--- src/rtl/mem_rdq_pkg.sv ---
// mem_pkg: shared types and helpers for the mem_rdq RAM with queued read port
package mem_pkg;
    localparam int MAX_W = 1024;
    localparam int MAX_B = MAX_W / 8;
    typedef logic [1:0] cnt_t;
    function automatic int addr_w(input int depth);
        return (depth < 2) ? 1 : $clog2(depth);
    endfunction
    // Words are zero-extended to MAX_W by callers and truncated on return
    function automatic logic [MAX_W-1:0] merge(input logic [MAX_W-1:0] old_w,
                                               input logic [MAX_W-1:0] new_w,
                                               input logic [MAX_B-1:0] be);
        logic [MAX_W-1:0] m;
        for (int i = 0; i < MAX_B; i++)
            m[8*i +: 8] = be[i] ? new_w[8*i +: 8] : old_w[8*i +: 8];
        return m;
    endfunction
endpackage

--- src/rtl/mem_rdq_buf.sv ---
// mem_rdq_buf: 2-entry in-order output queue for read results
module mem_rdq_buf import mem_pkg::*; #(
    parameter int WIDTH = 32
) (
    input  logic             clock,
    input  logic             resetn,
    input  logic             push,
    input  logic             pop,
    input  logic [WIDTH-1:0] d,
    output logic [WIDTH-1:0] data,
    output cnt_t             cnt,
    output logic             r_valid,
    output logic             r_rdy
);
    logic [WIDTH-1:0] q1;
    assign r_valid = cnt != 2'd0;
    assign r_rdy   = cnt != 2'd2;
    // push never coincides with cnt==2, so a pop with push always lands the new word at the head
    always_ff @(posedge clock or negedge resetn)
        if (!resetn) begin
            cnt  <= '0;
            data <= '0;
            q1   <= '0;
        end else begin
            cnt <= cnt + cnt_t'(push) - cnt_t'(pop);
            if (pop) data <= push ? d : q1;
            else if (push && cnt == 2'd0) data <= d;
            if (push && !pop && cnt != 2'd0) q1 <= d;
        end
endmodule

--- src/rtl/mem_rdq.sv ---
// mem_rdq: byte-enable RAM with registered, flow-controlled read queue.
// Define MEM_RDQ_FWD_EN to forward same-cycle writes into colliding reads.
module mem_rdq import mem_pkg::*; #(
    parameter  int DEPTH = 16,
    parameter  int WIDTH = 32,
    localparam int AW    = addr_w(DEPTH),
    localparam int BW    = WIDTH / 8
) (
    input  logic             clock,
    input  logic             resetn,
    input  logic             w_en,
    input  logic [AW-1:0]    w_addr,
    input  logic [WIDTH-1:0] w_data,
    input  logic [BW-1:0]    w_be,
    input  logic             r_req,
    input  logic [AW-1:0]    r_addr,
    output logic             r_rdy,
    output logic             r_valid,
    output logic [WIDTH-1:0] r_data,
    input  logic             r_ack
);
    logic [WIDTH-1:0] mem [DEPTH];
    logic [WIDTH-1:0] wr_word, rd_word;
    cnt_t cnt;
    logic push, pop;
    assign wr_word = WIDTH'(merge(MAX_W'(mem[w_addr]), MAX_W'(w_data), MAX_B'(w_be)));
`ifdef MEM_RDQ_FWD_EN
    assign rd_word = (w_en && w_addr == r_addr)
        ? WIDTH'(merge(MAX_W'(mem[r_addr]), MAX_W'(w_data), MAX_B'(w_be)))
        : mem[r_addr];
`else
    assign rd_word = mem[r_addr];
`endif
    assign push = r_req & r_rdy;
    assign pop  = r_ack & (cnt != 2'd0);
    always_ff @(posedge clock)
        if (w_en) mem[w_addr] <= wr_word;
    mem_rdq_buf #(.WIDTH(WIDTH)) u_buf (
        .clock   (clock),
        .resetn  (resetn),
        .push    (push),
        .pop     (pop),
        .d       (rd_word),
        .data    (r_data),
        .cnt     (cnt),
        .r_valid (r_valid),
        .r_rdy   (r_rdy)
    );
endmodule

--- config.mk ---
export PLATFORM = ihp-sg13g2
export DESIGN_NAME = mem_rdq
export DESIGN_NICKNAME = d
export VERILOG_FILES = /design/src/rtl/mem_rdq_pkg.sv /design/src/rtl/mem_rdq_buf.sv /design/src/rtl/mem_rdq.sv
export SDC_FILE = /design/constraint.sdc
export NUM_CORES = 1
export LEC_CHECK = 0
export BUFFER_PORTS_ARGS = -buffer_cell sg13g2_buf_2
export CAP_MARGIN = 30
export CORE_ASPECT_RATIO = 1.1
export CORE_MARGIN = 20
export CORE_UTILIZATION = 61
export DETAILED_ROUTE_END_ITERATION = 7
export GPL_TIMING_DRIVEN = 0
export PLACE_DENSITY = 0.89
export SLEW_MARGIN = 10
export SYNTH_ARGS = -nofsm -noshare
export SYNTH_HDL_FRONTEND = slang
export SYNTH_SLANG_ARGS = --single-unit
--- constraint.sdc ---
create_clock -name clock -period 1.7 [get_ports clock]
set_input_delay 0.17 -clock clock [delete_from_list [all_inputs] [get_ports clock]]
set_output_delay 0.17 -clock clock [all_outputs]
set_load 0.01 [all_outputs]
Yosys cells after proc, flatten, opt, wreduce, memory -nomap -nowiden

Memory sizes are Yosys's and may differ from the RTL's.
Cells that the tools add are included.

Register bits after elaboration: 66
Memory bits (writable): 512
Input port bits: 49
Memories: 1

Memories:

| name | depth | bits a word | read ports | clocked after Yosys merged registers in | wr ports | RTL line      | RTL |
|---|---|---|---|---|---|---|---|
| mem  | 16    | 32          | 1          | 0                                       | 1        | mem_rdq.sv:22 | `logic [WIDTH-1:0] mem [DEPTH];` |

Add/sub/neg operators: 2
Equal/unequal tests: 5
Muxes and demuxes: 9
Bitwise logic cells: 2
Reductions and logical operators: 11

Operators by type and width:

| cell                                          | number |
|---|---|
| 2-to-1 mux 32 bit                             | 3 |
| 2-to-1 mux 8 bit                              | 4 |
| AND reduction 2 bit                           | 4 |
| inequality test 1 bit (second input constant) | 4 |
| nonzero test 2 bit                            | 2 |
| logical AND 1 bit                             | 3 |
| adder 2 x 1 -> 2 bit                          | 1 |
| AND 1 bit                                     | 2 |
| zero test 2 bit                               | 1 |
| 2-to-1 mux 1 bit                              | 2 |
| inequality test 2 bit (second input constant) | 1 |
| subtractor 2 x 1 -> 2 bit                     | 1 |
| zero test 1 bit                               | 1 |

Logic depth before layout (Yosys ltp)

Gate-level depths: netlist of the first run.

Depth after elaboration: 5
Mapped depth: 8
Gate-level depth less buffers: 4

By module

A second synthesis of the first run with hierarchy kept.

Cell total of the unflattened synthesis: 1,722
Area, all modules: 49,973.4 µm²

Modules (own cells, without submodules):

| module      | instances | cells an instance | area an instance (µm²) | sequential area each (µm²) |
|---|---|---|---|---|
| mem_rdq     | 1         | 1,538             | 44,668.1               | 25,082.3 |
| mem_rdq_buf | 1         | 184               | 5,305.3                | 3,233.3 |

Worst setup path before layout of the first run

No wires, ideal clock.

Path kind: input port to flip-flop
Start: input r_addr[1]
End: register u_buf.data[31]
Library setup time: 124 ps
Data arrival time: 930 ps
Required time: 1,576 ps
Setup slack: 647 ps
Cell stages on the path: 6
Buffers on the path: 2
Cell sequence: buf_16 buf_16 mux4_1 mux2_2 and3_1 or4_1

Word-level cells in the longest chain between the ends: 3
Elaborated cells between the ends (all ways): 4
Those cells by class: mux (3); memory (1)

Ends and longest elaborated chain:

| what                                        | RTL line                             | RTL |
|---|---|---|
| from (decl)                                 | mem_rdq.sv:16                        | `input logic [AW-1:0] r_addr,` |
| memory read (16 x 32 bit) *                 | --                                   |  |
| 2-to-1 mux 32 bit, on equally long branches | mem_rdq_buf.sv:27, mem_rdq_buf.sv:26 |  |
| 2-to-1 mux 32 bit *                         | mem_rdq_buf.sv:26                    | `if (pop) data <= push ? d : q1;` |
| to (signal assigned)                        | mem_rdq_buf.sv:26                    |  |
| to (decl)                                   | mem_rdq_buf.sv:10                    | `output logic [WIDTH-1:0] data,` |

Mark *: on every way between the ends. The rest lies on a longest branch, timed or not. The select of a mux whose other input is x is not followed.
A chain may end at the register's enable or synchronous reset.

Worst setup path after layout of the first run

Start: input r_ack
End: register u_buf.q1[23]

Word-level cells in the longest chain between the ends: 4

Ends and longest elaborated chain:

| what                            | RTL line          | RTL |
|---|---|---|
| from (decl)                     | mem_rdq.sv:20     | `input logic r_ack` |
| AND 1 bit                       | mem_rdq.sv:35     | `assign pop = r_ack & (cnt != 2'd0);` |
| zero test 1 bit                 | mem_rdq_buf.sv:28 | `if (push && !pop && cnt != 2'd0) q1 <= d;` |
| logical AND 1 bit (2 in series) | mem_rdq_buf.sv:28 |  |
| to (signal assigned)            | mem_rdq_buf.sv:23 | `q1 <= '0;` |
| to (signal assigned)            | mem_rdq_buf.sv:28 |  |
| to (decl)                       | mem_rdq_buf.sv:15 | `logic [WIDTH-1:0] q1;` |

No other way between the ends.

==> run summary, run 1 <==
Total GRT Usage: 13.62%
Slew headroom: 73.26%
Number of global-route vias before repair: 19590
Status: finished with violations
Crit Path Class: in -> reg
Arr. time, crit path: 1.89 ns
Area of the die: 112400 um^2
Synthesized flop and latch total: 578
Crit start category: input port
DP Area: 58180 um^2
Wire per inst: 41.91 um
Worst reg2reg path startpoint: u_buf.cnt[0]
Starting DRT DRC Count: 1371
Max Slew Vio Count: 0
Final wirelength: 118300 um
Crit path required time: 1.90 ns
Crit path capture type: flop
I/O Buffers: 40
Syn Inst Count: 2043
Largest cells by area after synthesis: dfrbpq_1, mux2_1, mux4_1
Worst Tran Pin Value: 0.6704 ns
Final period util: 99.36%
Root buf cell: buf_16
DRC viols: 0
Core Util, Final: 72.79%
Warnings from Yosys: 1
Rows: 81
Max Root-Sink Buffers: 3
Reg2Reg Depth: 12
Drt first pass iters: 5
Hold Path End: u_buf.cnt[0]
Metal3 routed WL: 47720 um
Worst Path Max Fanout: 8
GRT Residual Overflow: 0
CP Cell Sequence: dlygate4sd3_1 > buf_8 > buf_1 > nand3b_1 > buf_4 > buf_1 > nor2_2 > buf_2 > buf_8 > buf_2 > a22oi_1 > nand2_1
Worst-Skew Late Latency: 0.33 ns
Post-synth cell types: 35
Max rail drop VDD: 36700 uV
Failing checks: fanout limit
Chip Width: 321.5 um
Num Clock Sinks: 578
Setup ws final: 0.01093 ns
Seq/Total Area, Yosys: 53.25%
RSZ-0062 raised after global routing: no
Slowest stage delay, CP: 0.39 ns
Post-synthesis mux area share: 28.88%
DPL Wire Length: 87890 um
Largest family of logic cells by synthesized area: multiplexers
Hold Vio Cnt, Final: 0
Max-fanout violation count: 1
Synth area leader: dfrbpq_1
Share of cells above drive strength 1: 16.15%
Register clock-pin slew on the reported worst setup and hold paths: 0.03 ns
Final instance area: 62690 um^2
Total Power: 41.77 mW
Fmax: 592.0 MHz
Post-synthesis compound-gate area fraction: 2.779%
Worst path slowest cell: dlygate4sd3_1
Metal4 wire length: 10180 um
Layout Nets: 2866
Routed Antenna Nets: 0
Hold Path Class: in -> reg
Diode count: 0
Initial core utilization: 61.75%
Cell Area, Synth: 53180 um^2
Pwr dens: 666.4 nW/um^2
Max-Cap Viols: 0
Vias: 18900
Simple-Gate Fraction of Synth Area: 6.711%
Area grow syn2layout: 17.88%
Tap cell count: 0
H-tree depth: 4
Die H: 349.7 um
# setup viols final: 0
Worst slack, placed: -0.5694 ns
Vias/cell: 6.696
Synth top area share: 53.25%
Pin count of the biggest net entering global routing: 17
Worst R2R End: u_buf.q1[23]
Clock Skew: 0.006317 ns
Critical path buffers and inverters: 8
Core box area: 86120 um^2
Critical path's top delay family: buffers and inverters
Reg-to-reg slack, setup: 0.06 ns
Num ports: 83
CTS tree: built
Initial antenna violation count: 0
Avg Synthesized Cell Area: 26.03 um^2
Primary FF master, synth: dfrbpq_1
Hold_sp: r_req
First-pass GRT wire length: 170100 um
XOR/XNOR Fraction of Synth Area: 0%
GPL Wtd Cong: 0.5144
Wl on Metal2: 60090 um
Final min period: 1.689 ns
LEAKAGE: 2040 nW
Inserted Clock Buffers: 90
Hold path depth: 3
-- area by class of cell --
| class | instances | area [um^2] |
|---|---|---|
| multi-input combinational | 1169 | 20410 |
| inverter | 48 | 274.0 |
| tie | 512 | 3716 |
| sequential | 578 | 28320 |
| timing repair buffer | 171 | 1354 |
| fill | 3163 | 23430 |
| clock buffer | 98 | 4445 |
| buffer | 247 | 4177 |
-- how the worst max path moves through the flow --
stage / startpoint / to / slack, ns / cells past startpoint
final: r_ack / u_buf.q1[23] / 0.01 / 12
after floorplan: r_addr[1] / u_buf.data[31] / 0.65 / 6
after detailed placement: r_addr[1] / u_buf.data[30] / -0.57 / 8
after global placement: resetn / u_buf.q1[6] / 0.41 / 1
after global routing: r_ack / u_buf.q1[23] / 0.009 / 12
after CTS: r_addr[3] / u_buf.q1[9] / 0.02 / 10
-- per-stage QoR --
step	std cells	hold WS, ns	TNS (ns)
finish	2823	0.1048	0
detailed placement	2722	0.2742	-19.63
floorplan	2554	0.2605	0
global placement	2594	0.2719	0
CTS	2823	0.02708	0
global route	2823	0.07994	0
-- repair_timing --
item,4_1_cts,5_1_grt
resized for setup,8,7
setup endpoints to repair,48,26
setup buffers,2,0
endpoints found under the hold margin,1,0
pin swaps,1,0
cloned,0,0
hold buffers,1,0
-- cells in the mapped netlist (7+ instances only) --
master and count:
buf_4 47, or4_1 10, buf_2 22, nand2_2 20, mux4_1 129, nor4_2 21
o21ai_1 34, nor2_2 44, a221oi_1 22, buf_1 78, and2_1 10, nor3_1 9
and3_1 30, a22oi_1 73, nor3_2 34, buf_16 17, dfrbpq_1 578, inv_1 45
buf_8 83, nor2_1 31, mux2_1 570, nand2_1 105, nand3_1 7
-- placed cells by master (no fill, tap or decap), types with 22 or more instances in the layout --
cell / n
tiehi: 512
mux2_1: 570
nor2_2: 44
buf_16: 115
buf_2: 79
and3_1: 30
a22oi_1: 73
nor2_1: 31
mux4_1: 129
o21ai_1: 34
dfrbpq_1: 578
nand2_1: 105
inv_1: 45
a221oi_1: 22
buf_4: 47
buf_1: 191
nor3_2: 34
buf_8: 83
-- sequential cells by signal, summed over array words and instances, names as in the netlist --
| signal | cells |
|---|---|
| mem | 512 |
| u_buf.cnt | 2 |
| u_buf.data | 32 |
| u_buf.q1 | 32 |
-- layer usage --
layer	global-route usage (%)	share of wire, %
Metal2	33.52	51
Metal3	19.89	40
Metal4	2.730	8.6
Metal5	0	0.27
-- kinds of logic (layout without fill, tap and decap cells) --
family,count (synthesis),count (layout)
AND/OR/NAND/NOR,331,331
AO/OA/AOI/OAI,134,134
buffers and inverters,295,564
flip-flops,578,578
multiplexers,704,704
other,1,512
-- power breakdown --
part	switching, mW	internal [mW]	total, mW
Combinational	2.70	3.01	5.72
Sequential	1.20	22.4	23.6
Clock	4.14	8.36	12.5
-- worst reg2reg max path: stages, from the launching register on --
cell and delay (ns):
dfrbpq_1 0.19, buf_8 0.08, buf_8 0.07, buf_2 0.15, nand3b_1 0.12, buf_4 0.10, buf_1 0.16, nor2_2 0.10
buf_2 0.12, buf_8 0.09, buf_2 0.18, a22oi_1 0.11, nand2_1 0.06
Note: power is estimated with default switching activity, not from simulation.
==> inputs of run 2 (changes only) <==
Settings changed: SYNTH_HIERARCHICAL from default to 1.
==> run 2 against run 1 <==
The run still ends with fanout limit unresolved. Non-clock buffer count shrank 59. Wire length shrank 16%. Global-route usage shrank 1.5 points. Register-to-register slack gained 0.06 ns. Count of clock-buffer cells in the layout is the same. Critical path type unchanged. Largest cell class unchanged. Largest power group unchanged. Highest routed layer unchanged.
==> run summary, run 2 <==
Pin count of the biggest net entering global routing: 17 (unchanged)
Synth top area share: 56.66% (was 53.25%)
Max Root-Sink Buffers: 3 (unchanged)
Starting DRT DRC Count: 922 (was 1371)
Hold Path Class: in -> reg (unchanged)
Crit path capture type: flop (unchanged)
Routed Antenna Nets: 0 (unchanged)
Num Clock Sinks: 578 (unchanged)
Worst Path Max Fanout: 8 (unchanged)
Worst Tran Pin Value: 0.6306 ns (was 0.6704 ns)
# setup viols final: 0 (unchanged)
Layout Nets: 2522 (was 2866)
Area of the die: 106500 um^2 (was 112400 um^2)
Number of global-route vias before repair: 17570 (was 19590)
Reg2Reg Depth: 8 (was 12)
Most common cell after layout, fill and taps aside: dfrbpq_1 (unchanged)
Initial antenna violation count: 0 (unchanged)
Root buf cell: buf_16 (unchanged)
Largest register FFs: 512 (unchanged)
First-pass GRT wire length: 145700 um (was 170100 um)
GRT Residual Overflow: 0 (unchanged)
Diode count: 0 (unchanged)
Crit start category: input port (unchanged)
Most common cell in the synthesized netlist: dfrbpq_1 (unchanged)
Post-synth cell types: 30 (was 35)
DR top layer: Metal5 (unchanged)
Hold path depth: 2 (was 3)
Commonest cells in the netlist: dfrbpq_1, mux2_1, mux4_1 (unchanged)
Rows: 78 (was 81)
Final min period: 1.666 ns (was 1.689 ns)
Max Slew Vio Count: 0 (unchanged)
Wire per inst: 40.00 um (was 41.91 um)
Regs by FF count: mem: 512 flops, u_buf/data: 32 flops, u_buf/q1: 32 flops (was mem: 512 flops, u_buf.data: 32 flops, u_buf.q1: 32 flops)
Largest cells by area after synthesis: dfrbpq_1, mux2_1, mux4_1 (unchanged)
Share of cells above drive strength 1: 16.05% (was 16.15%)
LEAKAGE: 1863 nW (was 2040 nW)
Area grow syn2layout: 18.70% (was 17.88%)
Cell Area, Synth: 49980 um^2 (was 53180 um^2)
Metal3 routed WL: 42200 um (was 47720 um)
GPL Wtd Cong: 0.4812 (was 0.5144)
Clock Skew: 0.006933 ns (was 0.006317 ns)
Warnings from Yosys: 4 (was 1)
Register clock-pin slew on the reported worst setup and hold paths: 0.03 ns (about the same)
Final period util: 98.01% (was 99.36%)
Arr. time, crit path: 1.87 ns (was 1.89 ns)
Vias/cell: 6.529 (was 6.696)
Crit Path Class: in -> reg (unchanged)
Core Util, Final: 73.80% (was 72.79%)
Most frequent cells in the layout: dfrbpq_1, mux2_1, tiehi, buf_1, mux4_1 (unchanged)
Synthesized flop and latch total: 578 (unchanged)
Hold Vio Cnt, Final: 0 (unchanged)
Slew headroom: 74.85% (was 73.26%)
Final wirelength: 99160 um (was 118300 um)
Max-fanout violation count: 1 (unchanged)
Failing checks: fanout limit (unchanged)
Tap cell count: 0 (unchanged)
Chip Width: 312.9 um (was 321.5 um)
Reg with most FFs: mem (unchanged)
Worst slack, placed: -0.6534 ns (was -0.5694 ns)
Seq/Total Area, Yosys: 56.66% (was 53.25%)
Num ports: 83 (unchanged)
Primary FF master, synth: dfrbpq_1 (unchanged)
Metal4 wire length: 3464 um (was 10180 um)
Fmax: 600.2 MHz (was 592.0 MHz)
CTS tree: built (unchanged)
Avg Synthesized Cell Area: 29.02 um^2 (was 26.03 um^2)
Syn Inst Count: 1722 (was 2043)
Setup ws final: 0.03390 ns (was 0.01093 ns)
Initial core utilization: 62.17% (was 61.75%)
Wl on Metal2: 53410 um (was 60090 um)
Total GRT Usage: 12.11% (was 13.62%)
I/O Buffers: 44 (was 40)
Die H: 340.2 um (was 349.7 um)
Inserted Clock Buffers: 90 (unchanged)
RSZ-0062 raised after global routing: no (unchanged)
Max-Cap Viols: 0 (unchanged)
Status: finished with violations (unchanged)
Pwr dens: 692.1 nW/um^2 (was 666.4 nW/um^2)
DRC viols: 0 (unchanged)
Max rail drop VDD: 23830 uV (was 36700 uV)
Worst-Skew Late Latency: 0.33 ns (about the same)
H-tree depth: 4 (unchanged)
Vias: 16190 (was 18900)
Drt first pass iters: 4 (was 5)
Fin Hold WS: 0.1297 ns (was 0.1048 ns)
Core box area: 80390 um^2 (was 86120 um^2)
DPL Wire Length: 72900 um (was 87890 um)
Crit path required time: 1.90 ns (about the same)
Synth area leader: dfrbpq_1 (unchanged)
Total Power: 41.05 mW (was 41.77 mW)
run 2: area by class of cell:
cell class / count / area (um^2)
tie cells: 512 / 3716
multi-input cells: 929 / 18160
fillers: 2854 / 21060
inverters: 3 / 18.14
clock buffers: 98 / 4445
flip-flops and latches: 578 / 28320
plain buffers: 211 / 3478
repair buffers: 148 / 1192
run 2: final timing paths:
kind	from	end	slack, ns
max	r_addr[0]	u_buf/data[18]	0.03
min	w_data[22]	mem[2][22]	0.13
max reg2reg	u_buf/cnt[0]	u_buf/data[10]	0.12
min reg2reg	u_buf/cnt[1]	u_buf/cnt[1]	0.31
max in group asynchronous	resetn	u_buf/q1[0]	0.87
min in group asynchronous	resetn	u_buf/q1[8]	0.27
run 2: cells by family (layout without fill, tap and decap cells):
kind of cell	count (synthesis)	in the layout	share of synthesized area, %
flip-flops	578	578	56.66
buffers and inverters	214	460	6.996
AND/OR/NAND/NOR	123	123	2.774
AO/OA/AOI/OAI	67	67	1.455
multiplexers	736	736	32.01
XOR/XNOR	3	3	0.08714
other	1	512	0.01452
run 2: where the power goes:
part	total [mW]	internal (mW)	switching (mW)
Clock	12.5	8.36	4.10
Sequential	23.5	22.4	1.07
Combinational	5.12	3.10	2.02
run 2: stage by stage:
stage          area, um^2  TNS (ns)  std cells
2_1_floorplan       53680         0       2233
3_5_place_dp        54820    -21.07       2378
4_1_cts             59320         0       2479
6_report            59320         0       2479
5_1_grt             59320         0       2479
3_3_place_gp        54080         0       2277
run 2: routing by layer:
| metal | up-vias | track usage, % |
|---|---|---|
| Metal5 | - | 0 |
| Metal2 | 7812 | 30.62 |
| Metal1 | 7933 | - |
| Metal4 | 12 | 0.4961 |
| Metal3 | 429 | 18.55 |
run 2: timing repair:
| item | 4_1_cts | 5_1_grt |
|---|---|---|
| pin swaps | 1 | 0 |
| setup endpoints to repair | 51 | 11 |
| setup buffers | 3 | 0 |
| hold buffers | 0 | 0 |
| resized for setup | 5 | 3 |
| hold endpoints to repair | 0 | 0 |
run 2: critical path: stages:
cell	delay [ns]
buf_4	0.10
buf_8	0.09
buf_2	0.24
buf_4	0.19
buf_1	0.31
mux4_1	0.24
a22oi_1	0.14
nand2_1	0.13
mux2_1	0.14
mux2_1	0.12
==> inputs of run 3 (changes only) <==
Settings changed: PLACE_DENSITY 0.89 to 0.92.
Clock period 1.7 ns to 2 ns, I/O delays scaled along.
==> run 3 against run 2 <==
Count of clock-buffer cells in the layout unchanged. Total power down 15%. Combinational power down 14%. Setup slack better by 0.035 ns. First-iteration DRC count up 15%. Clock skew up 0.0017 ns. Sequential cell count unchanged. Highest routed layer unchanged. Critical endpoint is now u_buf/data[8]. The run still ends with fanout limit unresolved.
==> run summary, run 3 (synthesis results as in run 2) <==
Crit path required time: 2.20 ns (was 1.90 ns)
GRT Residual Overflow: 0 (unchanged)
Setup TNS: 0 ns (unchanged)
Initial core utilization: 62.17% (unchanged)
Fin cells: 2481 (was 2479)
Status: finished with violations (unchanged)
Net Sw Frac: 17.98% (was 17.50%)
Vias/cell: 6.859 (was 6.529)
Arr. time, crit path: 2.13 ns (was 1.87 ns)
Regs by FF count: mem: 512 flops, u_buf/data: 32 flops, u_buf/q1: 32 flops (unchanged)
Crit start category: input port (unchanged)
Share of cells above drive strength 1: 15.76% (was 16.05%)
Inserted Clock Buffers: 90 (unchanged)
Fmax: 517.9 MHz
Wl on Metal2: 56800 um (was 53410 um)
DRC viols: 0 (unchanged)
H-tree depth: 4 (unchanged)
Placed Cells: 2379 (was 2378)
Total GRT Usage: 12.51% (was 12.11%)
Max-fanout violation count: 1 (unchanged)
Core box area: 80390 um^2 (unchanged)
# setup viols final: 0 (unchanged)
Tap cell count: 0 (unchanged)
Max rail drop VDD: 10300 uV (was 23830 uV)
Final period util: 96.55%
CTS tree: built (unchanged)
Layout Nets: 2524 (was 2522)
Final wirelength: 105000 um (was 99160 um)
LEAKAGE: 1881 nW (was 1863 nW)
Core Util, Final: 73.79% (was 73.80%)
Drt first pass iters: 5 (was 4)
Die H: 340.2 um (unchanged)
Pin count of the biggest net entering global routing: 17 (unchanged)
Max Slew Vio Count: 0 (unchanged)
Num Clock Sinks: 578 (unchanged)
RSZ-0062 raised after global routing: no (unchanged)
Crit path capture type: flop (unchanged)
P_sw: 6.310 mW (was 7.184 mW)
Clock power frac: 30.4% (was 30.3%)
Wire per inst: 42.32 um (was 40.00 um)
Routed Antenna Nets: 0 (unchanged)
DPL Wire Length: 73700 um (was 72900 um)
Initial antenna violation count: 0 (unchanged)
Worst Tran Pin Value: 0.6097 ns (was 0.6306 ns)
Pwr dens: 591.7 nW/um^2 (was 692.1 nW/um^2)
Clock Skew: 0.008607 ns (was 0.006933 ns)
Filler cells: 2800 (was 2854)
Number of global-route vias before repair: 17740 (was 17570)
I/O Buffers: 44 (unchanged)
Max Root-Sink Buffers: 3 (unchanged)
Root buf cell: buf_16 (unchanged)
Chip Width: 312.9 um (unchanged)
Sequential power share: 57.1% (was 57.2%)
Hold Path Class: in -> reg (unchanged)
Area of the die: 106500 um^2 (unchanged)
Num ports: 83 (unchanged)
Crit Path Class: in -> reg (unchanged)
Final min period: 1.931 ns
Hold-fix buffers at CTS: 0 (unchanged)
Failing checks: fanout limit (unchanged)
Rows: 78 (unchanged)
Starting DRT DRC Count: 1056 (was 922)
Hold Vio Cnt, Final: 0 (unchanged)
Reg with most FFs: mem (unchanged)
First-pass GRT wire length: 150800 um (was 145700 um)
Register clock-pin slew on the reported worst setup and hold paths: 0.02 ns (was 0.03 ns)
Pint: 28.79 mW (was 33.87 mW)
Max-Cap Viols: 0 (unchanged)
Diode count: 0 (unchanged)
Comb pwr share: 12.5% (about the same)
Worst-Skew Late Latency: 0.33 ns (about the same)
Total Power: 35.10 mW (was 41.05 mW)
Area grow syn2layout: 18.69% (was 18.70%)
Metal3 routed WL: 42450 um (was 42200 um)
Worst Path Max Fanout: 8 (unchanged)
Metal4 wire length: 5708 um (was 3464 um)
Slew headroom: 75.69% (was 74.85%)
GPL Wtd Cong: 0.4812 (unchanged)
Vias: 17020 (was 16190)
Most common cell after layout, fill and taps aside: dfrbpq_1 (unchanged)
Largest register FFs: 512 (unchanged)
Most frequent cells in the layout: dfrbpq_1, mux2_1, tiehi, buf_1, mux4_1 (unchanged)
-- run 3: cell count changes in the layout (fill, tap and decap cells not counted), sizes merged --
cell  delta
buf      +2
-- run 3: critical path, cell delays in order --
cell	delay (ns)
buf_4	0.10
buf_8	0.10
buf_1	0.36
buf_4	0.25
buf_1	0.34
mux4_1	0.22
a22oi_1	0.09
nand2_1	0.19
mux2_1	0.17
mux2_1	0.11
-- run 3: layout make-up --
class                   instances  area [um^2]  area share [%]
clock buffers                  98         4445           7.494
plain buffers                 211         3478           5.864
inverters                       3        18.14         0.03059
repair buffers                150         1188           2.003
multi-input cells             929        18160           30.61
flip-flops and latches        578        28320           47.73
tie cells                     512         3716           6.264
-- run 3: repair_timing --
action / 4_1_cts / 5_1_grt
setup buffers: 0 / 4
endpoints found under the setup margin: 0 / 11
gates resized for setup: 0 / 2
-- run 3: path summary, 6_finish.rpt --
check,start,cells past startpoint,to,slack (ns)
hold / removal,w_data[22],2,mem[3][22],0.15
hold reg to reg,u_buf/data[7],1,u_buf/data[7],0.31
setup / recovery,r_addr[2],10,u_buf/data[8],0.07
max in group asynchronous,resetn,4,u_buf/q1[1],1.11
setup reg to reg,u_buf/cnt[0],8,u_buf/data[10],0.26
min in group asynchronous,resetn,2,u_buf/q1[2],0.31
-- run 3: through the flow --
step | cell area [um^2] | worst slack (ns) | hold slack [ns]
3_5_place_dp | 54820 | -0.3139 | 0.3090
2_1_floorplan | 53680 | 0.7997 | 0.2866
3_3_place_gp | 54080 | 0.4292 | 0.3020
6_report | 59320 | 0.06897 | 0.1524
5_1_grt | 59320 | 0.02350 | 0.1180
4_1_cts | 59270 | 0.008801 | 0.1113
-- run 3: metal layers --
metal,track usage [%],vias to the layer above,share of wire (%)
Metal3,18.38,645,40
Metal4,0.7700,13,5.4
Metal5,0,-,0.045
Metal1,-,7950,-
Metal2,32.37,8409,54
-- run 3: power by group through the flow --
| stage | clock network (mW) | registers [mW] | logic (mW) |
|---|---|---|---|
| after floorplan | 0 | 19.7 | 3.18 |
| after global placement | 0 | 19.9 | 3.96 |
| after detailed placement | 0 | 20.0 | 4.22 |
| after CTS | 10.6 | 20.0 | 4.33 |
| after global routing | 11.0 | 20.2 | 4.69 |
| final | 10.7 | 20.0 | 4.40 |
